===== config.mk =====
export PLATFORM = ihp-sg13g2
export DESIGN_NAME = fan_pwm_ctrl
export DESIGN_NICKNAME = d
export VERILOG_FILES = /design/src/rtl/fan_pkg.sv /design/src/rtl/pwm_gen.sv /design/src/rtl/fan_pwm_ctrl.sv
export SDC_FILE = /design/constraint.sdc
export NUM_CORES = 1
export LEC_CHECK = 0
export ABC_AREA = 1
export BUFFER_PORTS_ARGS = -buffer_cell sg13g2_buf_2
export CELL_PAD_IN_SITES_DETAIL_PLACEMENT = 0
export CELL_PAD_IN_SITES_GLOBAL_PLACEMENT = 1
export CORE_UTILIZATION = 48
export DETAILED_ROUTE_END_ITERATION = 16
export PLACE_DENSITY_LB_ADDON = 0.1
export SLEW_MARGIN = 20
export SYNTH_ARGS = -nofsm -noshare
export SYNTH_HDL_FRONTEND = slang
export SYNTH_HIERARCHICAL = 1
export SYNTH_SLANG_ARGS = --single-unit

===== constraint.sdc =====
create_clock -name i_clk -period 1.6 [get_ports i_clk]
set_input_delay 0.24 -clock i_clk [delete_from_list [all_inputs] [get_ports i_clk]]
set_output_delay 0.24 -clock i_clk [all_outputs]
set_load 0.1 [all_outputs]

===== src/rtl/fan_pkg.sv =====
// fan_pkg: FSM state encoding and width helper shared by the fan PWM controller.
package fan_pkg;
   typedef enum logic [1:0] {S_OFF = 2'd0, S_RAMP = 2'd1, S_RUN = 2'd2} state_t;
   function automatic int clog2_min1(input int n);
      return (n > 2) ? $clog2(n) : 1;
   endfunction
endpackage


===== src/rtl/pwm_gen.sv =====
// pwm_gen: free-running PWM with duty latched only at the start of each period.
module pwm_gen #(
   parameter int PWM_BITS = 8
) (
   input  logic                i_clk,
   input  logic                i_reset,
   input  logic [PWM_BITS-1:0] i_duty,
   output logic                o_pwm
);
   localparam logic [PWM_BITS-1:0] CNT_MAX = PWM_BITS'((2 ** PWM_BITS) - 2);
   logic [PWM_BITS-1:0] cnt;
   logic [PWM_BITS-1:0] duty;
   // period is 2^PWM_BITS-1 so full-scale duty yields a constant high output
   always_ff @(posedge i_clk or posedge i_reset)
      if (i_reset) begin
         cnt   <= '0;
         duty  <= '0;
         o_pwm <= 1'b0;
      end else begin
         cnt   <= (cnt == CNT_MAX) ? '0 : cnt + PWM_BITS'(1);
         duty  <= (cnt == '0) ? i_duty : duty;
         o_pwm <= cnt < duty;
      end
endmodule


===== src/rtl/fan_pwm_ctrl.sv =====
// fan_pwm_ctrl: fan speed controller that ramps one level per RAMP_DIV clocks
// toward the requested level and drives the fan through pwm_gen.
module fan_pwm_ctrl
   import fan_pkg::*;
#(
   parameter int NUM_LEVELS = 4,
   parameter int PWM_BITS   = 8,
   parameter int DUTY_STEP  = 85,
   parameter int RAMP_DIV   = 100000,
   localparam int LVL_W     = clog2_min1(NUM_LEVELS)
) (
   input  logic             i_clk,
   input  logic             i_reset,
   input  logic             i_FANOnOff,
   input  logic [LVL_W-1:0] i_level,
   output logic             o_fan,
   output logic [LVL_W-1:0] o_cur_level,
   output logic             o_busy
);
   localparam int RC_W = clog2_min1(RAMP_DIV);
   localparam int unsigned MAX_LVL = NUM_LEVELS - 1;
   localparam logic [RC_W-1:0] RC_MAX = RC_W'(RAMP_DIV - 1);
   state_t           state, next_state;
   logic [LVL_W-1:0] cur_level, next_level, target, step_level;
   logic [RC_W-1:0]  rcnt, next_rcnt;
   assign target = !i_FANOnOff ? '0 : (32'(i_level) > MAX_LVL) ? LVL_W'(MAX_LVL) : i_level;
   assign step_level = (target > cur_level) ? cur_level + LVL_W'(1) : cur_level - LVL_W'(1);
   always_ff @(posedge i_clk or posedge i_reset)
      if (i_reset) begin
         state     <= S_OFF;
         cur_level <= '0;
         rcnt      <= '0;
      end else begin
         state     <= next_state;
         cur_level <= next_level;
         rcnt      <= next_rcnt;
      end
   // direction is recomputed at every step, so a target change mid-ramp reverses without restarting the count
   always_comb begin
      next_state = state;
      next_level = cur_level;
      next_rcnt  = '0;
      case (state)
         S_OFF: begin
            next_level = '0;
            if (target != '0) next_state = S_RAMP;
         end
         S_RUN: if (target != cur_level) next_state = S_RAMP;
         S_RAMP:
            if (target == cur_level) next_state = (target == '0) ? S_OFF : S_RUN;
            else if (rcnt == RC_MAX) next_level = step_level;
            else next_rcnt = rcnt + RC_W'(1);
         default: next_state = S_OFF;
      endcase
   end
   pwm_gen #(.PWM_BITS(PWM_BITS)) u_pwm (
      .i_clk  (i_clk),
      .i_reset(i_reset),
      .i_duty (PWM_BITS'(32'(cur_level) * DUTY_STEP)),
      .o_pwm  (o_fan)
   );
   assign o_busy      = state == S_RAMP;
   assign o_cur_level = cur_level;
endmodule


=== Word-level counts from Yosys, hierarchy flattened ===
Index checks and enable logic that the tools add are counted.

* $add $sub $neg: 4
* Multipliers: 1
* Div/mod/pow operators: 0
* Magnitude comparators: 2
* Eq/ne operators: 11
* Shift operators: 0
* Multiplexer cells: 14
* Bitwise gates (word level): 0
* Reductions and logical operators: 7

{| class="wikitable"
|+ Operators by type and width
! operator !! count
|-
| $mux W17 || 3
|-
| $add A17 B1 Y17 const B || 1
|-
| $eq A17 B17 Y1 const B || 1
|-
| $mux W2 || 8
|-
| $add A8 B1 Y8 const B || 1
|-
| $eq A8 B8 Y1 const B || 1
|-
| $logic_not A8 Y1 || 1
|-
| $lt A8 B8 Y1 || 1
|-
| $mul A2 B7 Y8 const B || 1
|-
| $mux W8 || 1
|-
| $ne A2 B2 Y1 const B || 3
|-
| $pmux W2 S3 || 1
|-
| $reduce_and A3 Y1 || 2
|-
| $logic_not A2 Y1 || 2
|-
| $ne A2 B1 Y1 const B || 2
|-
| $pmux W2 S2 || 1
|-
| $reduce_bool A2 Y1 || 2
|-
| $add A2 B1 Y2 const B || 1
|-
| $eq A2 B1 Y1 const B || 1
|-
| $eq A2 B2 Y1 || 1
|-
| $eq A2 B2 Y1 const B || 1
|-
| $gt A2 B2 Y1 || 1
|-
| $ne A2 B2 Y1 || 1
|-
| $sub A2 B1 Y2 const B || 1
|}

* Bits in registers: 38
* Bits in latches: 0
* Memory bits (writable): 0
* Bits in read-only memories: 0
* Output and inout port bits: 4
* Memories kept: 0

=== Longest topological paths before layout ===
Gate-level depths: netlist (run 1).

* Depth in word-level cells: 6
* Gate-level depth with buffers: 11

=== By module ===
The synthesis (run 1) kept the hierarchy.

{| class="wikitable"
|+ Modules (own cells, without submodules)
! module !! instances !! cells an instance !! area each (sq um) !! seq. area each (sq um)
|-
| fan_pwm_ctrl || 1 || 125 || 1,887.0 || 1,028.8
|-
| pwm_gen || 1 || 97 || 1,513.1 || 832.8
|}

=== Least setup slack after synthesis (run 1) ===
Ideal clock, no wire load.

* Path type: flip-flop to flip-flop
* Start: register state[0]
* End: register rcnt[10]
* Setup time: 129 ps
* Arrival: 1,426 ps
* Required time: 1,471 ps
* Path slack: 45 ps
* Stages on the path, launching flop included: 7
* Clock period less this slack: 1,555 ps
* Path through: dfrbpq_1 > inv_1 > nor2_1 > nand2_1 > nor2b_1 > inv_1 > nor3_1

* Longest elaborated chain between the ends: 2

{| class="wikitable"
|+ Ends and longest elaborated chain
! what !! RTL line !! source
|-
| from (decl) || fan_pwm_ctrl.sv:23 || <nowiki>state_t state, next_state;</nowiki>
|-
| from (signal assigned) || fan_pwm_ctrl.sv:34 || <nowiki>state <= next_state;</nowiki>
|-
| $eq A2 B1 Y1 || n/a ||
|-
| named net o_busy || fan_pwm_ctrl.sv:18 || <nowiki>output logic o_busy</nowiki>
|-
| $mux W17 || fan_pwm_ctrl.sv:43 || <nowiki>case (state)</nowiki>
|-
| named net next_rcnt[10] || fan_pwm_ctrl.sv:25 || <nowiki>logic [RC_W-1:0] rcnt, next_rcnt;</nowiki>
|-
| to (signal assigned) || fan_pwm_ctrl.sv:36 || <nowiki>rcnt <= next_rcnt;</nowiki>
|-
| to (decl) || fan_pwm_ctrl.sv:25 ||
|}

The timed path passes the listed nets, and every way through them passes these cells.
A chain may end at the register's enable or synchronous reset.

=== Worst setup path in the final report (run 1) ===
* Start: register rcnt[1]
* End: register rcnt[16]

* Longest elaborated chain between the ends: 4
* Elaborated cells on any way between the ends: 5
* Those cells by class: add/sub (1); eq/ne (1); mux (3)

{| class="wikitable"
|+ Ends and longest elaborated chain
! what !! RTL line !! source
|-
| $add A17 B1 Y17 / $eq A17 B17 Y1 (equally long branches) || fan_pwm_ctrl.sv:52, fan_pwm_ctrl.sv:51 ||
|-
| $mux W17 (*) || fan_pwm_ctrl.sv:51 || <nowiki>else if (rcnt == RC_MAX) next_level = step_level;</nowiki>
|-
| $mux W17 (*) || fan_pwm_ctrl.sv:50 || <nowiki>if (target == cur_level) next_state = (target == '0) ? S_OFF : S_RUN;</nowiki>
|-
| $mux W17 (*) || fan_pwm_ctrl.sv:43 ||
|-
| named net next_rcnt[16] || fan_pwm_ctrl.sv:25 ||
|}

The timed path passes the listed nets; every way through them passes the cells marked *.

==> flow_summary.yaml, run 1 <==
routing:
  drc: 0
  drtPass1Iterations: 4
  vias: 1476
  vias_per_cell: 5.928
  drt_iter0_markers: 60
  ant_nets: 0
  wl_per_cell_um: 20.30
  wirelength_um: 5054
die:
  die_w_um: 119.2
  die_area_um2: 14200
  io_pins: 9
  start_util_pct: 51.29
  n_tap_cell: 0
  core_um2: 6630
  die_h_um: 119.2
  fp-row-count: 21
sta:
  relSlewSlack_pct: 90.79
  setup_viol: 0
  hold_violations: 0
  hold_ws_ns: 0.2828
  fin_setup_tns_ns: 0
  fanout_violations: 0
  tightestPinTransition_ns: 0.2310
  rsz0062_at_grt: "no"
  clock_skew_ns: 0.002684
  post-route-period-util_pct: 90.07
  final_max_slew_viol_count: 0
  fmax_mhz: 693.9
  min_period_ns: 1.441
placed_design:
  hpwl_um: 4037
  gp_congestion: 0.4355
  port_buffers: 8
  dpl_cell_area_um2: 3514
synthesis:
  synth_nets: 227
  netlist_instances: 222
  syn_area_um2: 3400
  ys_ff_latch: 38
  postSynthAreaPerCell_um2: 15.32
  yosys.cell_types.count: 25
  synth-seq-area-share_pct: 54.75
  ys_warn_count: 4
job:
  cap_viol_max_count: 0
clock_network:
  cts.sinks: 38
  htreeDepth: 3
  numCtsBuffers: 9
  cts_hold_buffers: 0
  clock_latency_ns: 0.22
  clk_path_buf_depth: 2
  cts_setup_buffers: 0
  cts_resized: 0
  clkSlewWorstSetupHoldPaths_ns: 0.04
  clockRootBuffer: "buf_4"
  cts_tree: "done"
setup_path:
  crit_type: "register to register"
  cp-start-kind: "register"
  critPathRequiredTime_ns: 1.70
  cp-end-kind: "register"
  cp_data_arrival_time_ns: 1.54
  worstPathMaxFanout: 4
pwr:
  p_per_area_nw_per_um2: 515.5
  leakagePower_nw: 197.1
  peakVddDrop_uv: 7915
finish:
  design_area_um2: 3656
  layout.nets: 254
  nFillCells: 389
  n_antenna_cell: 0
  drive_gt1_share_pct: 12.05
  area_growth_pct: 7.524
global_route:
  first_global_vias: 1504
  track_usage_pct: 5.501
  antenna_found_initial: 0
  grt_pass1_wl_um: 8683
  grt_max_degree: 9
  grt_overflow: 0
run_status:
  status: "complete, no violations"
worst_hold_path:
  min_path_type: "register to register"
[worst max-delay path: stages, from the launching register on]
cell and delay (ns):
dfrbpq_1 0.20, nand2_2 0.08, nor3_2 0.09, nand4_1 0.19, nor3_2 0.16, nand4_1 0.21
nor3_2 0.18, nand2_2 0.09, nand2b_2 0.03, nor2b_2 0.09
[per-layer routing]
layer   routed length (µm)  share of wire (%)  track usage, %
Metal5                   0                  0               0
Metal2                2748                 54           14.60
Metal4                 161                3.2               0
Metal3                2143                 42           8.183
[flip-flops by register name, indices dropped and copies added (netlist names)]
signal / count
state: 2
u_pwm/o_pwm: 1
rcnt: 17
o_cur_level: 2
u_pwm/duty: 8
u_pwm/cnt: 8
[final timing paths]
kind	depth (start not counted)	slack, ns	startpoint	to
worst max-delay path	9	0.16	rcnt[1]	rcnt[16]
max in group asynchronous	3	0.99	i_reset	rcnt[10]
worst min-delay path	1	0.28	rcnt[0]	rcnt[0]
min in group asynchronous	2	0.31	i_reset	u_pwm/cnt[4]
worst max register to register	9	0.16	rcnt[1]	rcnt[16]
worst min register to register	1	0.28	rcnt[0]	rcnt[0]
[cells in the mapped netlist (all sizes together)]
library cell,n,area share (%)
nand4,5,1.6
dfrbpq,38,55
nand3b,2,0.75
nor2,30,6.7
a21oi,9,2.4
o21ai,13,3.5
and2,1,0.27
xor2,1,0.43
nand2,44,9.9
and3,1,0.37
nand2b,2,0.69
nor3,23,6.8
nand3,5,1.3
a22oi,2,0.64
inv,35,5.6
nor4,1,0.32
nor2b,5,1.4
mux2,3,1.6
buf,2,0.91
[report_power, final]
group | total (mW) | internal, mW | switching (mW)
Sequential | 1.32 | 1.31 | 0.0102
Clock | 0.415 | 0.210 | 0.206
Combinational | 0.151 | 0.0335 | 0.117
[per-stage QoR]
step / total power, mW / utilization, % / std cells / setup slack (ns)
floorplan: 1.442 / - / 222 / 0.04464
global placement: 1.483 / 53.01 / 238 / 0.2307
detailed placement: 1.487 / 53.01 / 238 / 0.1643
CTS: 1.902 / 55.14 / 249 / 0.1499
global route: 1.960 / 55.14 / 249 / 0.02704
finish: 1.885 / 55.14 / 249 / 0.1589
[area by class of cell]
class,count,area (µm²),area share [%]
flip-flops and latches,38,1862,50.92
clock buffers,9,130.6,3.573
inverters,35,190.5,5.211
multi-input cells,147,1317,36.03
repair buffers,18,145.2,3.970
clock inverters,2,10.89,0.2978
[placed cells by master (no fill, tap or decap)]
cell,count
buf_4,9
nor2_2,3
mux2_1,3
nor2b_2,1
nor3_1,20
o21ai_1,13
xor2_1,1
nand2b_2,1
nor2_1,27
nand2_2,5
inv_1,37
a21oi_1,9
and3_1,1
buf_2,8
dfrbpq_1,38
nand3b_1,2
nand4_1,5
nand2b_1,1
nor4_1,1
nor3_2,3
a22oi_1,2
buf_1,10
nand2_1,39
nor2b_1,4
and2_1,1
nand3_1,5
[cells by family after synthesis]
family / count (synthesis) / synth area share [%]
multiplexers: 3 / 1.601
XOR/XNOR: 1 / 0.4269
flip-flops: 38 / 54.75
buffers and inverters: 37 / 6.510
AO/OA/AOI/OAI: 24 / 6.508
AND/OR/NAND/NOR: 119 / 30.20
Power figures use the tool's default switching activity.
==> run 2, diff against run 1 <==
--- a/config.mk
+++ b/config.mk
@@ -5,11 +5,10 @@
 export SDC_FILE = /design/constraint.sdc
 export NUM_CORES = 1
 export LEC_CHECK = 0
-export ABC_AREA = 1
 export BUFFER_PORTS_ARGS = -buffer_cell sg13g2_buf_2
 export CELL_PAD_IN_SITES_DETAIL_PLACEMENT = 0
 export CELL_PAD_IN_SITES_GLOBAL_PLACEMENT = 1
-export CORE_UTILIZATION = 48
+export CORE_UTILIZATION = 50
 export DETAILED_ROUTE_END_ITERATION = 16
 export PLACE_DENSITY_LB_ADDON = 0.1
 export SLEW_MARGIN = 20
==> run 2 against run 1 <==
Final cell count shrank 10%; synthesized cell count shrank 11%; largest power group unchanged; cell area grew 3.8%; core utilization grew 2.1 points; sequential power shrank 3%; worst setup slack gained 0.15 ns; non-clock buffer count shrank 1; routed wire length shrank 0.55%; die area is essentially flat; highest routed layer unchanged; critical path depth shrank 4; flip-flop and latch count is the same; clock-buffer cell count is the same.
==> flow_summary.yaml, run 2 <==
clock_network:
  clockRootBuffer: "buf_4"
  clock_latency_ns: 0.22
  cts.sinks: 38
  htreeDepth: 3
  cts_tree: "done"
  cts_hold_buffers: 0
  numCtsBuffers: 9
  cts_resized: 0
  cts_setup_buffers: 0
  clkSlewWorstSetupHoldPaths_ns: 0.05
  clk_path_buf_depth: 2
finish:
  area_growth_pct: 7.011
  top_regs: "rcnt x17, u_pwm/cnt x8, u_pwm/duty x8"
  largest_reg_flops: 17
  layout_commonest_cell: "dfrbpq_1"
  most-common-layout-cells: "dfrbpq_1, nor2_1, nand2b_1, nand2_1, xnor2_1"
  largest_register: "rcnt"
  drive_gt1_share_pct: 11.16
  n_antenna_cell: 0
  layout.nets: 229
setup_path:
  cp-start-kind: "register"
  crit_type: "register to register"
  worstPathMaxFanout: 6
  cp-end-kind: "register"
  cp_data_arrival_time_ns: 1.40
  critPathRequiredTime_ns: 1.71
sta:
  hold_ws_ns: 0.2559
  clock_skew_ns: 0.006973
  setup_viol: 0
  rsz0062_at_grt: "no"
  tightestPinTransition_ns: 0.2830
  fanout_violations: 0
  final_max_slew_viol_count: 0
  fmax_mhz: 775.0
  hold_violations: 0
  post-route-period-util_pct: 80.64
  relSlewSlack_pct: 88.71
  fin_setup_tns_ns: 0
  min_period_ns: 1.290
worst_hold_path:
  min_path_type: "input port to async pin"
global_route:
  grt_overflow: 0
  track_usage_pct: 5.421
  grt_max_degree: 9
  antenna_found_initial: 0
  first_global_vias: 1409
  grt_pass1_wl_um: 8388
synthesis:
  syn_area_um2: 3545
  yosys.cell_types.count: 29
  synth-seq-area-share_pct: 52.51
  netlist_instances: 198
  postSynthAreaPerCell_um2: 17.91
  synth_nets: 203
  synth_commonest_cells: "dfrbpq_1, nor2_1, nand2_1, nand2b_1, xnor2_1"
  synth_top_area_cell: "dfrbpq_1"
  synthTopCellsByArea: "dfrbpq_1, nor2_1, xnor2_1"
  ys_ff_latch: 38
  yosysMostFrequentCell: "dfrbpq_1"
  synth_top_area_share_pct: 52.51
  ys_warn_count: 4
  synth_top_flop_cell: "dfrbpq_1"
placed_design:
  hpwl_um: 3841
  port_buffers: 8
  gp_congestion: 0.4355
routing:
  vias_per_cell: 6.411
  drc: 0
  wirelength_um: 5026
  wl_per_cell_um: 22.44
  ant_nets: 0
  vias: 1436
  drtPass1Iterations: 4
  drt_iter0_markers: 83
pwr:
  pwr-share-clk_pct: 23.3
  sw_frac_of_total_pct: 16.59
  p_comb_share_pct: 5.5
  p_seq_share_pct: 71.2
  peakVddDrop_uv: 3160
  leakagePower_nw: 190.4
  net-switching-power_uw: 297.8
  p_int_mw: 1.497
  p_per_area_nw_per_um2: 473.1
die:
  die_h_um: 119.2
  fp-row-count: 21
  die_w_um: 119.2
  n_tap_cell: 0
  start_util_pct: 53.48
  core_um2: 6630
  die_area_um2: 14210
  io_pins: 9
job:
  cap_viol_max_count: 0
run_status:
  status: "complete, no violations"
run 2: cell families after synthesis:
kind of cell	Yosys count	synth area share, %
DFF	38	52.51
muxes	8	4.094
and+or+nand+nor	105	27.94
buffers and inverters	11	2.252
AOI/OAI and AO/OA	13	3.787
xor gates and xnor gates	23	9.417
run 2: power by group through the flow:
stage / clock network, mW / logic [mW] / registers (mW)
after global placement: 0 / 0.0969 / 1.29
after global routing: 0.482 / 0.107 / 1.28
after CTS: 0.435 / 0.0997 / 1.28
after floorplan: 0 / 0.0708 / 1.29
after detailed placement: 0 / 0.0994 / 1.29
final: 0.419 / 0.0985 / 1.28
run 2: final timing paths:
| check | to | startpoint | slack (ns) | cells after the start |
|---|---|---|---|---|
| hold reg to reg | u_pwm/duty[0] | u_pwm/duty[0] | 0.32 | 1 |
| hold / removal | u_pwm/cnt[0] | i_reset | 0.26 | 2 |
| max in group asynchronous | rcnt[15] | i_reset | 0.91 | 3 |
| setup / recovery | o_cur_level[1] | rcnt[0] | 0.31 | 5 |
| setup reg to reg | o_cur_level[1] | rcnt[0] | 0.31 | 5 |
| min in group i_clk | u_pwm/duty[0] | u_pwm/duty[0] | 0.32 | 1 |
run 2: area by class of cell:
cell class / count / area, µm²
Multi-Input combinational cell: 149 / 1604
Inverter: 9 / 48.99
Clock buffer: 9 / 130.6
Sequential cell: 38 / 1862
Clock inverter: 2 / 10.89
Timing Repair Buffer: 17 / 137.9
Fill cell: 366 / 2836
run 2: critical path, stage by stage (launching register included):
cell,delay (ns)
dfrbpq_1,0.25
nand4_1,0.24
nor2_2,0.12
nand4_1,0.28
or4_1,0.25
nand3_1,0.05
run 2: metrics by stage:
| stage | worst slack, ns | power [mW] | area (µm²) | utilization [%] | cells |
|---|---|---|---|---|---|
| 5_1_grt | 0.1794 | 1.867 | 3794 | 57.23 | 224 |
| 3_3_place_gp | 0.4048 | 1.386 | 3652 | 55.09 | 213 |
| 3_5_place_dp | 0.3173 | 1.391 | 3652 | 55.09 | 213 |
| 6_report | 0.3098 | 1.795 | 3794 | 57.23 | 224 |
| 2_1_floorplan | 0.2235 | 1.357 | 3545 | - | 198 |
| 4_1_cts | 0.3064 | 1.812 | 3794 | 57.23 | 224 |
run 2: routing by layer:
metal   vias to the layer above  track usage, %  part of all wire, %  wire (µm)
Metal3                       33           7.903                   39       1984
Metal2                      640           14.60                   58       2905
Metal5                        -               0                    0          0
Metal1                      763               -                    -          -
Metal4                        0               0                  2.7        136
==> run 3, diff against run 2 <==
--- a/config.mk
+++ b/config.mk
@@ -5,10 +5,11 @@
 export SDC_FILE = /design/constraint.sdc
 export NUM_CORES = 1
 export LEC_CHECK = 0
+export ABC_AREA = 1
 export BUFFER_PORTS_ARGS = -buffer_cell sg13g2_buf_2
 export CELL_PAD_IN_SITES_DETAIL_PLACEMENT = 0
 export CELL_PAD_IN_SITES_GLOBAL_PLACEMENT = 1
-export CORE_UTILIZATION = 50
+export CORE_UTILIZATION = 44
 export DETAILED_ROUTE_END_ITERATION = 16
 export PLACE_DENSITY_LB_ADDON = 0.1
 export SLEW_MARGIN = 20
==> constraint.sdc (replaced) <==
create_clock -name i_clk -period 1.1 [get_ports i_clk]
set_input_delay 0.165 -clock i_clk [delete_from_list [all_inputs] [get_ports i_clk]]
set_output_delay 0.165 -clock i_clk [all_outputs]
set_load 0.1 [all_outputs]
==> run 3 against run 2 <==
The run now ends with setup timing unresolved; critical path depth increased by 4; flip-flop and latch count did not move; register-to-register slack got worse by 0.47 ns; largest cell class unchanged; core utilization shrank 1.8 points; clock-buffer cell count is 5 higher; clock power up 63%; via count is 12% higher; hold slack lost 0.084 ns.
==> flow_summary.yaml, run 3 (synthesis gave the netlist of run 1 again) <==
run_status:
  status: "finished, violations left"
  violations: "setup timing"
routing:
  vias_per_cell: 5.641
  ant_nets: 0
  drt_iter0_markers: 45
  vias: 1602
  wl_per_cell_um: 18.98
  drtPass1Iterations: 4
  drc: 0
  wirelength_um: 5390
pwr:
  power_mw: 2.871
  leakagePower_nw: 215.3
  p_per_area_nw_per_um2: 712.9
  peakVddDrop_uv: 8784
placed_design:
  gp_congestion: 0.4417
  port_buffers: 8
  hpwl_um: 4060
clock_network:
  numCtsBuffers: 9
  cts_tree: "done"
  htreeDepth: 3
  clock_latency_ns: 0.22
  clkSlewWorstSetupHoldPaths_ns: 0.04
  cts_hold_buffers: 0
  cts.sinks: 38
  clk_path_buf_depth: 2
  clockRootBuffer: "buf_4"
setup_path:
  critPathSlowestCell: "dfrbpq_2"
  r2r_cells: 9
  cp-start-kind: "register"
  cp-end-kind: "register"
  worstPathMaxFanout: 4
  path_delay_family: "simple AND/OR/NAND/NOR gates"
  cp-startpoint: "rcnt[1]"
  reg2reg_slack_ns: -0.16
  critPathRequiredTime_ns: 1.20
  cp_data_arrival_time_ns: 1.36
  crit_type: "register to register"
  path_common_cell: "nor3_2"
  rr_startpoint: "rcnt[1]"
  path_cells: "nand2_2, nor3_2, nand4_1, nor3_2, nand4_1, nor3_2, nand2_2, nand2b_2, nor2b_2"
  crit_path_max_incr_delay_ns: 0.19
  crit_buf_inv: 0
  path_depth: 9
die:
  start_util_pct: 46.80
  core_um2: 7265
  io_pins: 9
  die_w_um: 122.9
  die_area_um2: 15110
  die_h_um: 122.9
  fp-row-count: 22
  n_tap_cell: 0
worst_hold_path:
  min_path_type: "input port to async pin"
sta:
  post-route-period-util_pct: 114.7
  tightestPinTransition_ns: 0.2486
  setup_viol: 7
  final_max_slew_viol_count: 0
  setup_ws_ns: -0.1617
  relSlewSlack_pct: 90.09
  hold_violations: 0
  min_period_ns: 1.262
  rsz0062_at_grt: "yes"
  fin_setup_tns_ns: -0.5599
  fanout_violations: 0
  hold_ws_ns: 0.1720
  clock_skew_ns: 0.006928
  fmax_mhz: 792.6
finish:
  layout.nets: 284
  top_regs: "rcnt x17, u_pwm/cnt x8, u_pwm/duty x8"
  n_antenna_cell: 0
  largest_register: "rcnt"
  drive_gt1_share_pct: 21.48
  most-common-layout-cells: "buf_1, nand2_1, inv_1"
  nFillCells: 428
  layout_commonest_cell: "buf_1"
  largest_reg_flops: 17
  area_growth_pct: 18.46
global_route:
  grt_pass1_wl_um: 9064
  grt_overflow: 0
  antenna_found_initial: 0
  first_global_vias: 1610
  track_usage_pct: 5.173
  grt_max_degree: 9
job:
  cap_viol_max_count: 0
run 3: changes by cell type in the layout (fill, tap and decap cells not counted), sizes merged, moves of 10 or more:
cell,change
inv,+26
nor3,+18
xor2,-10
nand2,+30
nand2b,-12
buf,+36
xnor2,-12
run 3: final timing paths:
check / to
max: rcnt[16]
min: u_pwm/duty[4]
max reg2reg: rcnt[16]
min reg2reg: state[0]
max in group asynchronous: rcnt[1]
min in group i_clk: o_cur_level[1]
run 3: cell type report:
type                       instances  area (µm²)  share of cell area (%)
multi-input combinational        147        1379                   34.23
clock buffer                      14       166.9                   4.144
timing repair buffer              48       397.4                   9.865
sequential                        38        1874                   46.53
clock inverter                     2       10.89                  0.2703
inverter                          35       199.6                   4.955
run 3: metal layers:
layer   wire (µm)  global-route usage (%)  vias up
Metal5          0                       0        -
Metal4         80                       0        0
Metal3       2111                   7.531       13
Metal2       3198                   14.00      721
Metal1          -                       -      868
run 3: worst register-to-register path, stage delays in order, from the launching register on:
cell and delay, ns:
dfrbpq_2 0.19, nand2_2 0.06, nor3_2 0.08, nand4_1 0.16, nor3_2 0.12, nand4_1 0.16, nor3_2 0.17, nand2_2 0.09
nand2b_2 0.04, nor2b_2 0.09
run 3: power by group:
group,switching (mW),internal [mW]
combinational,0.187,0.0813
sequential,0.0137,1.90
clock,0.328,0.356
total,0.529,2.34
run 3: per-stage QoR:
step / worst slack [ns] / cell area, µm² / util (%) / cells
after floorplan: -0.2075 / 3422 / - / 222
after global placement: -0.08669 / 3739 / 51.47 / 262
after detailed placement: -0.1314 / 3739 / 51.47 / 262
after CTS: -0.1499 / 3945 / 54.30 / 280
after global routing: -0.2764 / 4028 / 55.44 / 284
final: -0.1617 / 4028 / 55.44 / 284
run 3: repair_timing:
action                                  in CTS  in global routing
gates cloned                                 0                  0
setup buffers                                3                  4
endpoints found under the setup margin      10                 17
resized for setup                            6                 14
pin swaps                                    7                  5
